File: src/rtl/lmsm_sequencer_pkg.sv
// Shared constants and state encoding for the LM/SM multi-cycle sequencer.
// The ST_WB state exists only when LMSM_BASE_WB_EN is defined.
package lmsm_sequencer_pkg;

  localparam logic [3:0] OP_LM  = 4'b0110;
  localparam logic [3:0] OP_SM  = 4'b0111;
  localparam logic [2:0] R7_IDX = 3'd7;

  typedef enum logic [1:0] {
    ST_IDLE   = 2'd0,
`ifdef LMSM_BASE_WB_EN
    ST_WB     = 2'd2,
`endif
    ST_ACTIVE = 2'd1
  } state_e;

  function automatic logic is_lmsm(input logic [3:0] opcode);
    return (opcode == OP_LM) || (opcode == OP_SM);
  endfunction

endpackage

File: src/rtl/lmsm_sequencer_lsb_pri_enc8.sv
// Lowest-set-bit priority encoder (8-to-3 by default) with an any-bit flag.
module lsb_pri_enc8 #(
  parameter int W  = 8,
  parameter int AW = 3
) (
  input  logic [W-1:0]  req_i,
  output logic [AW-1:0] idx_o,
  output logic          any_o
);

  // NOTE: every combinational output gets a default before any conditional
  // assignment, so no path leaves it unassigned and no latch is inferred.
  always_comb begin
    idx_o = '0;
    // Scan downward so the lowest set bit is the final (winning) assignment.
    for (int i = W - 1; i >= 0; i--) begin
      if (req_i[i]) idx_o = AW'(i);
    end
  end

  assign any_o = |req_i;

endmodule

File: src/rtl/lmsm_sequencer.sv
// LM/SM sequencer: walks the register list lowest bit first, one beat per transfer.
// Define LMSM_BASE_WB_EN to append a base-register write-back beat (adds wb_valid).
module lmsm_sequencer
  import lmsm_sequencer_pkg::*;
#(
  parameter int DATA_W = 16,
  parameter int LIST_W = 8,
  parameter int REG_AW = 3
) (
  input  logic              clk,
  input  logic              rst_n,
  input  logic              in_valid,
  output logic              in_ready,
  input  logic [DATA_W-1:0] in_ir,
  input  logic [DATA_W-1:0] in_base,
  output logic              out_valid,
  input  logic              out_ready,
  output logic [REG_AW-1:0] out_reg,
  output logic [DATA_W-1:0] out_addr,
  output logic              out_is_load,
  output logic              out_last,
`ifdef LMSM_BASE_WB_EN
  output logic              wb_valid,
`endif
  output logic              stall,
  output logic              r7_hit
);

  state_e              state_q, state_d;
  logic [LIST_W-1:0]   list_q, list_d;
  logic [DATA_W-1:0]   base_q, base_d;
  logic [REG_AW:0]     count_q, count_d;
  logic                is_load_q, is_load_d;
`ifdef LMSM_BASE_WB_EN
  logic [REG_AW-1:0]   ra_q, ra_d;
`endif

  logic [REG_AW-1:0]   enc_idx;
  logic                enc_any;
  logic [LIST_W-1:0]   clr_mask;
  logic                list_single;
  logic [DATA_W-1:0]   beat_addr;
  logic                unused_ir;

  lsb_pri_enc8 #(.W(LIST_W), .AW(REG_AW)) u_enc (
    .req_i (list_q),
    .idx_o (enc_idx),
    .any_o (enc_any)
  );

  assign clr_mask    = LIST_W'(1) << enc_idx;
  assign list_single = enc_any && ((list_q & (list_q - LIST_W'(1))) == '0);
  assign beat_addr   = base_q + DATA_W'(count_q);
  assign unused_ir   = ^in_ir;

  always_comb begin
    state_d     = state_q;
    list_d      = list_q;
    base_d      = base_q;
    count_d     = count_q;
    is_load_d   = is_load_q;
`ifdef LMSM_BASE_WB_EN
    ra_d        = ra_q;
    wb_valid    = 1'b0;
`endif
    in_ready    = 1'b0;
    out_valid   = 1'b0;
    out_reg     = '0;
    out_addr    = '0;
    out_is_load = 1'b0;
    out_last    = 1'b0;

    case (state_q)
      ST_IDLE: begin
        in_ready = 1'b1;
        // An empty list is consumed here as a NOP: nothing latched, no beat.
        if (in_valid && is_lmsm(in_ir[15:12]) && (in_ir[LIST_W-1:0] != '0)) begin
          list_d    = in_ir[LIST_W-1:0];
          base_d    = in_base;
          is_load_d = ~in_ir[12];
          count_d   = '0;
`ifdef LMSM_BASE_WB_EN
          ra_d      = in_ir[11:9];
`endif
          state_d   = ST_ACTIVE;
        end
      end

      ST_ACTIVE: begin
        out_valid   = 1'b1;
        out_reg     = enc_idx;
        out_addr    = beat_addr;
        out_is_load = is_load_q;
`ifdef LMSM_BASE_WB_EN
        out_last    = 1'b0;
`else
        out_last    = list_single;
`endif
        if (out_ready) begin
          list_d  = list_q & ~clr_mask;
          count_d = count_q + 1'b1;
          if (list_single) begin
`ifdef LMSM_BASE_WB_EN
            state_d = ST_WB;
`else
            state_d = ST_IDLE;
`endif
          end
        end
      end

`ifdef LMSM_BASE_WB_EN
      ST_WB: begin
        // count now equals N, so the address points just past the block.
        out_valid   = 1'b1;
        out_reg     = ra_q;
        out_addr    = beat_addr;
        out_is_load = 1'b1;
        out_last    = 1'b1;
        wb_valid    = 1'b1;
        if (out_ready) state_d = ST_IDLE;
      end
`endif

      default: state_d = ST_IDLE;
    endcase
  end

  assign r7_hit = out_valid && out_is_load && (out_reg == REG_AW'(R7_IDX));
  assign stall  = (state_q != ST_IDLE);

  // NOTE: sequential state uses non-blocking assignments so every register
  // samples pre-edge values; all of them are reset because each one is
  // architecturally visible after reset.
  always_ff @(posedge clk or negedge rst_n) begin
    if (!rst_n) begin
      state_q   <= ST_IDLE;
      list_q    <= '0;
      base_q    <= '0;
      count_q   <= '0;
      is_load_q <= 1'b0;
`ifdef LMSM_BASE_WB_EN
      ra_q      <= '0;
`endif
    end else begin
      state_q   <= state_d;
      list_q    <= list_d;
      base_q    <= base_d;
      count_q   <= count_d;
      is_load_q <= is_load_d;
`ifdef LMSM_BASE_WB_EN
      ra_q      <= ra_d;
`endif
    end
  end

endmodule

File: config.mk
export PLATFORM = asap7
export DESIGN_NAME = lmsm_sequencer
export DESIGN_NICKNAME = d
export VERILOG_FILES = /design/src/rtl/lmsm_sequencer_pkg.sv /design/src/rtl/lmsm_sequencer_lsb_pri_enc8.sv /design/src/rtl/lmsm_sequencer.sv
export SDC_FILE = /design/constraint.sdc
export NUM_CORES = 1
export LEC_CHECK = 0
export ABC_AREA = 0
export BUFFER_PORTS_ARGS = -buffer_cell BUFx4_ASAP7_75t_R
export CAP_MARGIN = 30
export CELL_PAD_IN_SITES_DETAIL_PLACEMENT = 0
export CELL_PAD_IN_SITES_GLOBAL_PLACEMENT = 1
export CORE_UTILIZATION = 30
export CORNER = BC
export DETAILED_ROUTE_END_ITERATION = 8
export GPL_ROUTABILITY_DRIVEN = 0
export GPL_TIMING_DRIVEN = 0
export PLACE_DENSITY_LB_ADDON = 0.08
export SETUP_SLACK_MARGIN = 30.0
export SLEW_MARGIN = 10
export SYNTH_ARGS = -nofsm -noshare
export SYNTH_HDL_FRONTEND = slang
export SYNTH_SLANG_ARGS = --single-unit
File: constraint.sdc
# times in ps, capacitances in fF
create_clock -name clk -period 235 [get_ports clk]
set_input_delay 23.5 -clock clk [delete_from_list [all_inputs] [get_ports clk]]
set_output_delay 23.5 -clock clk [all_outputs]
set_load 10 [all_outputs]
* After elaboration in Yosys (flattened, before gate mapping)
Index checks and enable logic that the tools add are counted.
** Cells by class
- Add/sub/neg operators :: 3
- Equal/unequal tests :: 7
- Shift operators :: 1
- Multiplexer cells :: 24
- Bitwise logic cells :: 4
- Reduce and logical (&&, ||, !) cells :: 15
** Operators with widths (count)
- $mux 3 :: 9
- $add 16x4->16 :: 1
- $and 8x8->8 :: 2
- $mux 16 :: 1
- $mux 8 :: 2
- $pmux 8 s2 :: 1
- $eq 4x3->1 const B :: 2
- $logic_not 8->1 :: 1
- $mux 4 :: 2
- $not 8->8 :: 1
- $pmux 4 s2 :: 1
- $reduce_bool 8->1 :: 1
- $reduce_or 8->1 :: 1
- $shl 1x3->8 const A :: 1
- $sub 8x1->8 const B :: 1
- $mux 2 :: 3
- $ne 2x2->1 const B :: 3
- $reduce_and 3->1 :: 2
- $logic_and 1x1->1 :: 5
- $add 4x1->4 const B :: 1
- $mux 1 :: 4
- $pmux 2 s2 :: 1
- $reduce_bool 2->1 :: 2
- $eq 3x3->1 const B :: 1
- 5 further kinds :: 5
** Word-level totals
- Register bits after elaboration :: 31
- Bits of input ports :: 36

* Longest topological paths before layout
Gate-level depths: netlist of the first run.
- Depth after elaboration :: 13
- Depth in mapped cells :: 8

* By module
Synthesis of the first run repeated with hierarchy kept, for this count alone.
** Second synthesis, totals
- Cell total of the unflattened synthesis :: 269
- Area, all modules :: 33.315 µm²
** Modules (own cells, without submodules)
- lmsm_sequencer :: instances 1, cells an instance 252, area each 31.886 µm²
- lsb_pri_enc8 :: instances 1, cells an instance 17, area each 1.429 µm²

* Worst setup path before layout of the first run
No wires, ideal clock.
- Path kind :: register to output
- Start point :: register count_q[0]
- End point :: output port out_addr[9]
- Data arrival time :: 211.1 ps
- Data required time :: 211.5 ps
- Path slack :: 0.4 ps
- Cell stages (with the launch flop) :: 9
- Buffers on the path :: 2
- Cell sequence :: DFFASRHQNx1 > BUFx2 > NOR2x1 > FAx1 > MAJx2 > AO21x2 > BUFx3 > OAI21x1 > AND3x1
** On the way
- Word-level cells in the longest chain between the ends :: 2
** RTL lines
- start, declared :: RTL line lmsm_sequencer.sv:32 : logic [REG_AW:0] count_q, count_d;
- start signal, assigned :: RTL line lmsm_sequencer.sv:149 : count_q <= count_d;
- $add 16x4->16 :: RTL line lmsm_sequencer.sv:53 : assign beat_addr = base_q + DATA_W'(count_q);
- $mux 16 :: RTL line lmsm_sequencer.sv:73 : case (state_q)
- end, declared :: RTL line lmsm_sequencer.sv:19 : output logic [DATA_W-1:0] out_addr,
No other way between the ends.

* Worst setup path after layout of the first run
- Start point :: register count_q[0]
- End point :: output port out_addr[15]
Same word-level chain as after synthesis.

==> key figures, run 1 <==
Outcome
  • Status: finished with violations
  • Failing checks: negative setup slack

Synth
  • Main synth FF type: DFFASRHQNx1
  • Mapped cell area: 32.4 µm²
  • Synth top area share: 0.351
  • Seq cells post-synth: 30
  • Most frequent cells after synthesis: 30 x DFFASRHQNx1, 25 x AO21x1, 18 x AOI21x1
  • Post-synthesis cell count: 239
  • Most numerous cell in the Yosys netlist: DFFASRHQNx1
  • Count of different cell masters after synthesis: 40
  • Yosys warns: 1
  • Sequential fraction of the synthesis area: 0.351
  • Fraction of registers with async set or reset after synthesis: 1.00
  • Yosys top cell by area: DFFASRHQNx1
  • Syn_area_per_cell: around 0.14 µm²
  • Ranking of synthesized cells by area: DFFASRHQNx1 35%, AO21x1 6.7%, AOI21x1 6.5%, OAI21x1 4.3%, OR3x1 3.8%

Critical path
  • Buffers & Inverters on Critical Path: 3
  • CP max stage delay: 45 ps
  • CP most frequent cell: BUFx6f
  • FF-to-FF setup slack: approximately 50 ps
  • Crit. End Element: primary output
  • Startpoint Class: flip-flop
  • Critical path's top delay family: buffers and inverters
  • Worst Path Max Fanout: 5
  • Kind of critical path: flip-flop to primary output
  • Critical Path RT: approximately 210 ps
  • Crit path cell chain: BUFx6f > NOR2x2 > FAx1 > MAJx2 > AO21x2 > BUFx6f > OR3x1 > AND3x4 > BUFx6f
  • Crit path max-delay cell type: DFFASRHQNx1
  • Critical Path AT: between 200 and 300 ps

Timing
  • Final period utilization: 1.17
  • Skew final: 3.17 ps
  • Period minus WS final: 275 ps
  • Post-Route Setup TNS: -411 ps
  • Fmax: about 3.6 GHz
  • Setup ws final: -39.9 ps
  • Setup violators final: 13
  • Worst slew pin tran: ~64 ps
  • Slew HR: 0.801
  • RSZ-0062 raised after global routing: yes
  • Final Slew Violations: 0
  • Final hold violation count: 0

Floorplanning
  • Starting Density: 0.305
  • Die Ht: between 10 and 15 µm
  • FP Rows: 38
  • DIE AREA: roughly 150 µm²
  • Die width: between 10 and 15 µm
  • Core ar.: 106 µm²
  • Ports: between 60 and 70

Global routing
  • GR Util All Layers: 0.0700
  • Vias in the first global route: roughly 2,600
  • First-pass GRT wire length: ~1.3 mm
  • Gr ovfl total: 0
  • Pin count of the biggest net entering global routing: 31

Routing
  • First DRT Iteration DRCs: 44
  • WL M3: slightly above 400 µm
  • Length of routed M4 wiring: 48 µm
  • DRC errors left: 0
  • DRT Pass-1 Iters: 3
  • Antenna-violating nets left: 0
  • Post-Route WL: between 800 and 900 µm
  • DRT M2 WL: approximately 360 µm
  • Vias per inst: around 6.3
  • Average wire per standard cell: about 1.9 µm
  • Vias: roughly 2,800

Layout
  • Final cell count without fillers: 447
  • Fin util: 0.462
  • Share of cells above drive strength 1: 0.491
  • Area grow syn2layout: 51.6%
  • ANT cells: 0
  • Fill count: 600
  • Final-stage net count: a little over 400

Power
  • Logic pwr share: 0.743
  • Pwr dens: 45,300 nW/µm²
  • Sw Share: 0.443
  • Max VDD drop: approximately 22 mV
  • Static leakage: between 0.03 and 0.04 µW
  • Internal power: approximately 1200 µW
  • Clock network fraction of total power: 0.068
  • Sequential Power Share: 0.190
  • Psw: just under 1000 µW

Min path
  • Tightest Hold Check Type: input port to asynchronous set/reset pin

Clocking
  • Clk pin slew, worst setup/hold paths: roughly 24 ps
  • CTS Sinks: 30
  • CTS Buf Count: 5
  • CTS tree: built
  • Clock tree root driver cell: BUFx2
  • H-tree depth: 2
  • Max clock buf depth: 2
  • Clock Latency Late Sink: approximately 37 ps

Place
  • Post-place setup slack: -16.2 ps
  • Buffers on Ports: 56
  • Placed insts: 400
  • Detail Placement HPWL: 607 µm

Flow run
  • Max-cap violation count: 0
## repair_timing
item / CTS / global route
hold buffers: 1 / 7
pin swaps: 21 / 19
endpoints found under the setup margin: 23 / 21
setup buffers: 19 / 10
resized for setup: 59 / 21
hold endpoints to repair: 30 / 7
cloned: 2 / 0
## routing by layer
| metal | vias to the layer above | share of wire | GRT usage |
|---|---|---|---|
| M7 | - | 0 | 0 |
| M6 | 0 | 0 | 0 |
| M5 | 0 | 0.033 | 0.0180 |
| M4 | 40 | 0.056 | 0.0205 |
| M3 | 131 | 0.48 | 0.134 |
| M2 | 1544 | 0.43 | 0.171 |
| M1 | 1092 | - | - |
## stage by stage
step | hold slack (ps) | area [µm²] | total power, µW
after floorplan | 6.60 | 34.4 | 1470
after global placement | 35.1 | 42.3 | 1730
after detailed placement | 35.3 | 42.3 | 1730
after CTS | 0.583 | 46.8 | 2100
after global routing | 0.00217 | 49.2 | 2300
final | 2.52 | 49.2 | 2230
## registers in the layout (all words and copies together) (netlist names)
register   count
list_q         8
is_load_q      1
count_q        4
state_q        1
base_q        16
## cell type report
cell class / instances / area (µm²) / area share
Multi-Input combinational cell: 169 / 19.2 / 0.391
Sequential cell: 30 / 11.4 / 0.231
Timing Repair Buffer: 95 / 11.0 / 0.223
Buffer: 22 / 2.45 / 0.0498
Tap cell: 76 / 2.22 / 0.0451
Tie cell: 30 / 1.31 / 0.0267
Clock buffer: 8 / 0.846 / 0.0172
Inverter: 17 / 0.787 / 0.0160
## power groups by stage
stage | clock network [µW] | logic [µW] | registers [µW]
2_1_floorplan | 0 | 1040 | 433
3_3_place_gp | 0 | 1290 | 438
3_5_place_dp | 0 | 1290 | 438
4_1_cts | 154 | 1530 | 424
5_1_grt | 160 | 1710 | 431
6_report | 151 | 1650 | 423
## layout by cell type, fill, tap and decap left out, types with 3 or more instances in the layout
cell,count
DFFASRHQNx1,30
XOR2x2,3
BUFx2,17
AO21x1,24
BUFx4,35
OR5x1,3
TIEHIx1,30
AND3x1,8
NOR2x1,5
AO32x1,4
AND3x4,4
INVx1,15
OR4x1,7
NOR2x2,3
BUFx6f,33
OAI21x1,12
BUFx3,32
AOI21x1,18
OR3x1,14
OA211x2,10
OR2x2,4
AND2x4,5
NAND2x1,8
OA21x2,8
BUFx12f,5
## cells by family after synthesis
family,count (synthesis),synth area share
AO/OA/AOI/OAI,88,0.306
AND/OR/NAND/NOR,74,0.222
buffers and inverters,39,0.0854
flip-flops,30,0.351
XOR/XNOR,4,0.0198
adder cells (fa/ha/maj),3,0.0144
other,1,0.00135
## worst register-to-register path, stage delays in order (launching register included)
cell and delay (ps):
DFFASRHQNx1 47, BUFx6f 16, BUFx3 16, AND5x2 33, BUFx2 36, NAND2x1 12, AOI22x1 12
## worst paths after layout
path	from	endpoint	depth (start not counted)
hold reg to reg	is_load_q	is_load_q	1
hold / removal	rst_n	count_q[0]	2
min in group clk	in_ir[4]	list_q[4]	2
setup reg to reg	state_q[0]	list_q[5]	6
max in group asynchronous	rst_n	base_q[6]	2
setup / recovery	count_q[0]	out_addr[15]	9
Note: power is estimated with default switching activity, not from simulation.
==> run 2, diff against run 1 <==
- BUFFER_PORTS_ARGS: -buffer_cell BUFx4_ASAP7_75t_R -> -buffer_cell BUFx2_ASAP7_75t_R
==> run 2 against run 1 <==
The flow still finishes with violations (negative setup slack). Global-route usage fell by 0.062 points. Sequential power barely moved. Flip-flop and latch count did not move. Critical path depth did not move. Maximum frequency fell by 0.11%. Clock skew rose by 0.44 ps. Design area fell by 0.80%. Sequential share of layout area rose by 0.19 points. Utilization fell by 0.37 points. Critical endpoint unchanged. Largest power group unchanged. Highest routed layer unchanged.
==> key figures, run 2 (same netlist as run 1, synthesis figures left out) <==
Timing
  • Period minus WS final: between 200 and 300 ps
  • Final Slew Violations: 0
  • Skew final: around 3.6 ps
  • Final hold violation count: 0
  • Final period utilization: 1.17
  • Slew HR: 0.672
  • Setup ws final: -40.2 ps
  • Worst slew pin tran: 105 ps
  • Fmax: approximately 3.6 GHz
  • RSZ-0062 raised after global routing: yes
  • Setup violators final: 14

Global routing
  • Pin count of the biggest net entering global routing: 31
  • Gr ovfl total: 0
  • First-pass GRT wire length: 1.34 mm
  • GR Util All Layers: 0.0694
  • Vias in the first global route: roughly 2,700

Place
  • Placed insts: 400
  • Detail Placement HPWL: 604 µm
  • Buffers on Ports: 56
  • Post-place instance area: 40.7 µm²

Layout
  • Final cell count without fillers: 460
  • Fin util: 0.459
  • Fill count: 635
  • Final Cell Area: between 40 and 50 µm²
  • ANT cells: 0
  • Share of cells above drive strength 1: 0.513
  • Area grow syn2layout: 50.4%
  • Biggest regs: base_q x16, list_q x8, count_q x4
  • Final-stage net count: between 400 and 500
  • Top reg by flops: base_q
  • Most frequent cells in the layout: 63 x BUFx2, 32 x BUFx6f, 32 x BUFx3
  • Commonest non-fill, non-tap cell in the layout: BUFx2
  • Largest register FFs: 16

Critical path
  • Kind of critical path: flip-flop to primary output
  • Startpoint Class: flip-flop
  • Worst Path Max Fanout: 5
  • Crit. End Element: primary output
  • Critical Path AT: ~250 ps
  • Critical Path RT: between 200 and 250 ps

Routing
  • WL M3: 399 µm
  • Average wire per standard cell: between 1.5 and 2 µm
  • Post-Route WL: 848 µm
  • Top Layer Used: M5
  • Length of routed M4 wiring: approximately 61 µm
  • DRT Pass-1 Iters: 4
  • Vias: between 2,000 and 3,000
  • Antenna-violating nets left: 0
  • First DRT Iteration DRCs: 74
  • DRT M2 WL: about 350 µm
  • Vias per inst: approximately 6.3
  • DRC errors left: 0

Floorplanning
  • Core ar.: approximately 110 µm²
  • Die Ht: around 12 µm
  • DIE AREA: around 150 µm²
  • Die width: around 12 µm
  • Starting Density: 0.305
  • Ports: 61
  • FP Rows: 38

Clocking
  • Clk pin slew, worst setup/hold paths: ~26 ps
  • Clock tree root driver cell: BUFx2
  • Clock Latency Late Sink: just under 40 ps
  • Max clock buf depth: 2
  • CTS Sinks: 30
  • H-tree depth: 2
  • CTS tree: built
  • CTS Buf Count: 5

Power
  • Max VDD drop: approximately 18 mV
  • Pwr dens: approximately 44,000 nW/µm²
  • Static leakage: about 0.03 µW

Flow run
  • Max-cap violation count: 0

Min path
  • Tightest Hold Check Type: input port to flip-flop

Outcome
  • Failing checks: negative setup slack
  • Status: finished with violations
-- run 2: cell count changes in the layout (fill, tap and decap cells not counted), sizes merged --
| cell | delta |
|---|---|
| BUF | +10 |
| INV | +3 |
-- run 2: worst paths after layout --
check                           cells past startpoint      endpoint  slack (ps)       start
worst min-delay path                                3     base_q[1]           3  in_base[1]
min in group asynchronous                           2    count_q[0]           7       rst_n
worst max register to register                     10    count_q[2]          31  count_q[0]
worst min register to register                      1     is_load_q          46   is_load_q
max in group asynchronous                           2    base_q[10]         202       rst_n
worst max-delay path                                9  out_addr[15]         -40  count_q[0]
-- run 2: critical path, cell delays in order, from the launching register on --
cell and delay (ps):
DFFASRHQNx1 46, BUFx6f 16, NOR2x2 8, FAx1 18, MAJx2 26, AO21x2 23, BUFx6f 17, OR3x1 20
AND3x4 20, BUFx6f 16
-- run 2: cell type report --
cell class / count / area (µm²) / share of cell area
Buffer: 22 / 2.45 / 0.0502
Clock buffer: 5 / 0.365 / 0.00747
Clock inverter: 3 / 0.248 / 0.00508
Inverter: 17 / 0.831 / 0.0170
Multi-Input combinational cell: 169 / 19.2 / 0.394
Sequential cell: 30 / 11.4 / 0.233
Tap cell: 76 / 2.22 / 0.0454
Tie cell: 30 / 1.31 / 0.0269
Timing Repair Buffer: 108 / 10.8 / 0.220
-- run 2: stage by stage --
stage,setup TNS [ps],power (µW),worst slack [ps],hold WS (ps)
after floorplan,0,1470,11.6,6.60
after global placement,-116,1660,-17.3,38.3
after detailed placement,-115,1660,-16.7,38.4
after CTS,-555,2140,-46.3,2.79
after global routing,-640,2240,-52.1,1.94
final,-480,2170,-40.2,3.22
-- run 2: routing by layer --
metal,global-route usage,up-vias
M3,0.134,161
M5,0.0201,0
M4,0.0205,41
M1,-,1118
M2,0.166,1590
M6,0,0
M7,0,-
-- run 2: what timing repair did --
item	4_1_cts	5_1_grt
hold buffers	22	0
resized for setup	93	13
cloned	1	0
pin swaps	22	16
setup endpoints to repair	23	24
setup buffers	27	2
hold endpoints to repair	32	0
-- run 2: power breakdown --
group / internal (µW) / switching (µW)
Sequential: 316 / 107
Clock: 36.6 / 80.2
Combinational: 817 / 811
==> run 3, diff against run 2 <==
- CORE_UTILIZATION: 30 -> 43
==> run 3 against run 2 <==
The flow still finishes with violations (negative setup slack). Sequential power barely moved. Design area decreased by 1.2%. Count of clock-buffer cells in the layout up 3. Global-route usage increased by 1.9 points. Via count is 1.5% lower. Non-clock buffer count is 5 lower. Critical path depth is the same. Power increased by 1.3%. Clock power grew 27%. Worst hold slack worse by 1.7 ps.
==> key figures, run 3 (same netlist as run 1, synthesis figures left out) <==
Outcome
  • Status: finished with violations
  • Failing checks: negative setup slack

Timing
  • Setup violators final: 13
  • Setup ws final: -36.5 ps
  • Fmax: 3.68 GHz
  • Worst slew pin tran: between 100 and 150 ps
  • Period minus WS final: approximately 270 ps
  • Slew HR: 0.675
  • Post-Route Setup TNS: -396 ps
  • Skew final: approximately 3 ps
  • Final period utilization: 1.16
  • RSZ-0062 raised after global routing: yes
  • Final hold violation count: 0
  • Final Slew Violations: 0

Clocking
  • Max clock buf depth: 2
  • Clock tree root driver cell: BUFx2
  • Clk pin slew, worst setup/hold paths: around 22 ps
  • CTS Buf Count: 5
  • H-tree depth: 2
  • CTS Sinks: 30
  • Clock Latency Late Sink: roughly 37 ps
  • CTS tree: built

Routing
  • First DRT Iteration DRCs: ~70
  • Length of routed M4 wiring: 81 µm
  • WL M3: around 380 µm
  • Antenna-violating nets left: 0
  • DRT Pass-1 Iters: 4
  • Top Layer Used: M5
  • Vias per inst: 6.50
  • DRC errors left: 0
  • Post-Route WL: 804 µm
  • DRT M2 WL: just over 300 µm
  • Average wire per standard cell: 1.82 µm
  • Vias: 2,867

Critical path
  • CP most frequent cell: BUFx6f
  • Buffers & Inverters on Critical Path: 3
  • Crit path max-delay cell type: DFFASRHQNx1
  • Startpoint Class: flip-flop
  • Critical path's top delay family: simple AND/OR/NAND/NOR gates
  • Critical Path AT: 248 ps
  • Critical Path RT: approximately 210 ps
  • CP max stage delay: between 40 and 50 ps
  • FF-to-FF setup slack: approximately 48 ps
  • Crit path cell chain: BUFx6f > NOR2x2 > FAx1 > MAJx2 > AO21x2 > BUFx6f > OR3x1 > AND3x4 > BUFx12f
  • Kind of critical path: flip-flop to primary output
  • Crit. End Element: primary output
  • Worst Path Max Fanout: 5

Floorplanning
  • Die Ht: 10.7 µm
  • FP Rows: 31
  • DIE AREA: between 100 and 150 µm²
  • Starting Density: 0.449
  • Core ar.: 72.3 µm²
  • Die width: about 11 µm
  • Ports: between 60 and 70

Global routing
  • Pin count of the biggest net entering global routing: 31
  • Gr ovfl total: 0
  • GR Util All Layers: 0.0881
  • Vias in the first global route: 2,728
  • First-pass GRT wire length: 1.27 mm

Layout
  • Top reg by flops: base_q
  • Area grow syn2layout: 48.7%
  • Final-stage net count: ~420
  • Share of cells above drive strength 1: 0.501
  • Commonest non-fill, non-tap cell in the layout: BUFx2
  • Most frequent cells in the layout: 63 x BUFx2, 32 x BUFx3, 30 x DFFASRHQNx1, 30 x TIEHIx1, 28 x BUFx6f
  • Biggest regs: base_q x16, list_q x8, count_q x4
  • Area of the multi-input gates: roughly 19 µm²
  • Register Area: between 10 and 15 µm²
  • Final Cell Area: just under 50 µm²
  • Largest register FFs: 16
  • ANT cells: 0
  • Fill count: around 400

Place
  • Post-place instance area: roughly 40 µm²
  • Detail Placement HPWL: approximately 560 µm
  • Buffers on Ports: between 50 and 60

Power
  • Total power: between 2000 and 2500 µW
  • Static leakage: just under 0.03 µW
  • Max VDD drop: between 10 and 15 mV
  • Pwr dens: 45,500 nW/µm²

Min path
  • Tightest Hold Check Type: input port to flip-flop

Flow run
  • Max-cap violation count: 0
[run 3: cell types whose count changed in the layout (fill, tap and decap cells not counted), moves of 2 or more]
cell / previous run / this run
BUFx4f: 4 / 2
BUFx12f: 4 / 6
INVx4: 3 / 1
BUFx6f: 32 / 28
[run 3: routing by layer]
layer	GRT usage	vias to the layer above
M4	0.0292	35
M2	0.205	1556
M1	-	1108
M7	0	-
M3	0.171	168
M5	0.0251	0
M6	0	0
[run 3: layout make-up]
| class | instances | area share |
|---|---|---|
| Buffer | 22 | 0.0508 |
| Clock buffer | 8 | 0.0175 |
| Timing Repair Buffer | 103 | 0.216 |
| Inverter | 17 | 0.0169 |
| Sequential cell | 30 | 0.236 |
| Tap cell | 62 | 0.0375 |
| Multi-Input combinational cell | 169 | 0.399 |
| Tie cell | 30 | 0.0272 |
[run 3: path summary, 6_finish.rpt]
| path | start | endpoint | cells after the start |
|---|---|---|---|
| max in group asynchronous | rst_n | base_q[15] | 2 |
| max | count_q[0] | out_addr[15] | 9 |
| min | in_ir[7] | list_q[7] | 2 |
| min in group asynchronous | rst_n | count_q[2] | 2 |
| max reg2reg | state_q[0] | list_q[5] | 6 |
| min reg2reg | is_load_q | is_load_q | 1 |
[run 3: power by group]
group | internal (µW) | switching [µW] | total, µW
clock network | 81.6 | 67.7 | 149
logic | 813 | 812 | 1630
registers | 316 | 105 | 421
total | 1210 | 985 | 2200
[run 3: timing repair]
| action | in CTS | in global routing |
|---|---|---|
| pin swaps | 15 | 19 |
| gates resized for setup | 73 | 25 |
| endpoints found under the hold margin | 18 | 2 |
| cloned | 1 | 1 |
| setup buffers | 20 | 5 |
| hold buffers | 18 | 2 |
| setup endpoints to repair | 23 | 22 |
[run 3: stage by stage]
step | util | hold WS (ps) | setup WS, ps | cells
2_1_floorplan | - | 6.60 | 11.6 | 268
3_3_place_gp | 0.557 | 38.2 | -11.9 | 386
3_5_place_dp | 0.557 | 38.4 | -12.3 | 386
4_1_cts | 0.641 | 0.663 | -40.3 | 433
5_1_grt | 0.667 | 0.249 | -43.4 | 441
6_report | 0.667 | 1.54 | -36.5 | 441
[run 3: worst register-to-register path, stage delays in order (launching register included)]
cell	delay (ps)
DFFASRHQNx1	48
BUFx6f	17
BUFx3	17
AND5x2	33
BUFx2	36
NAND2x1	13
AOI22x1	12
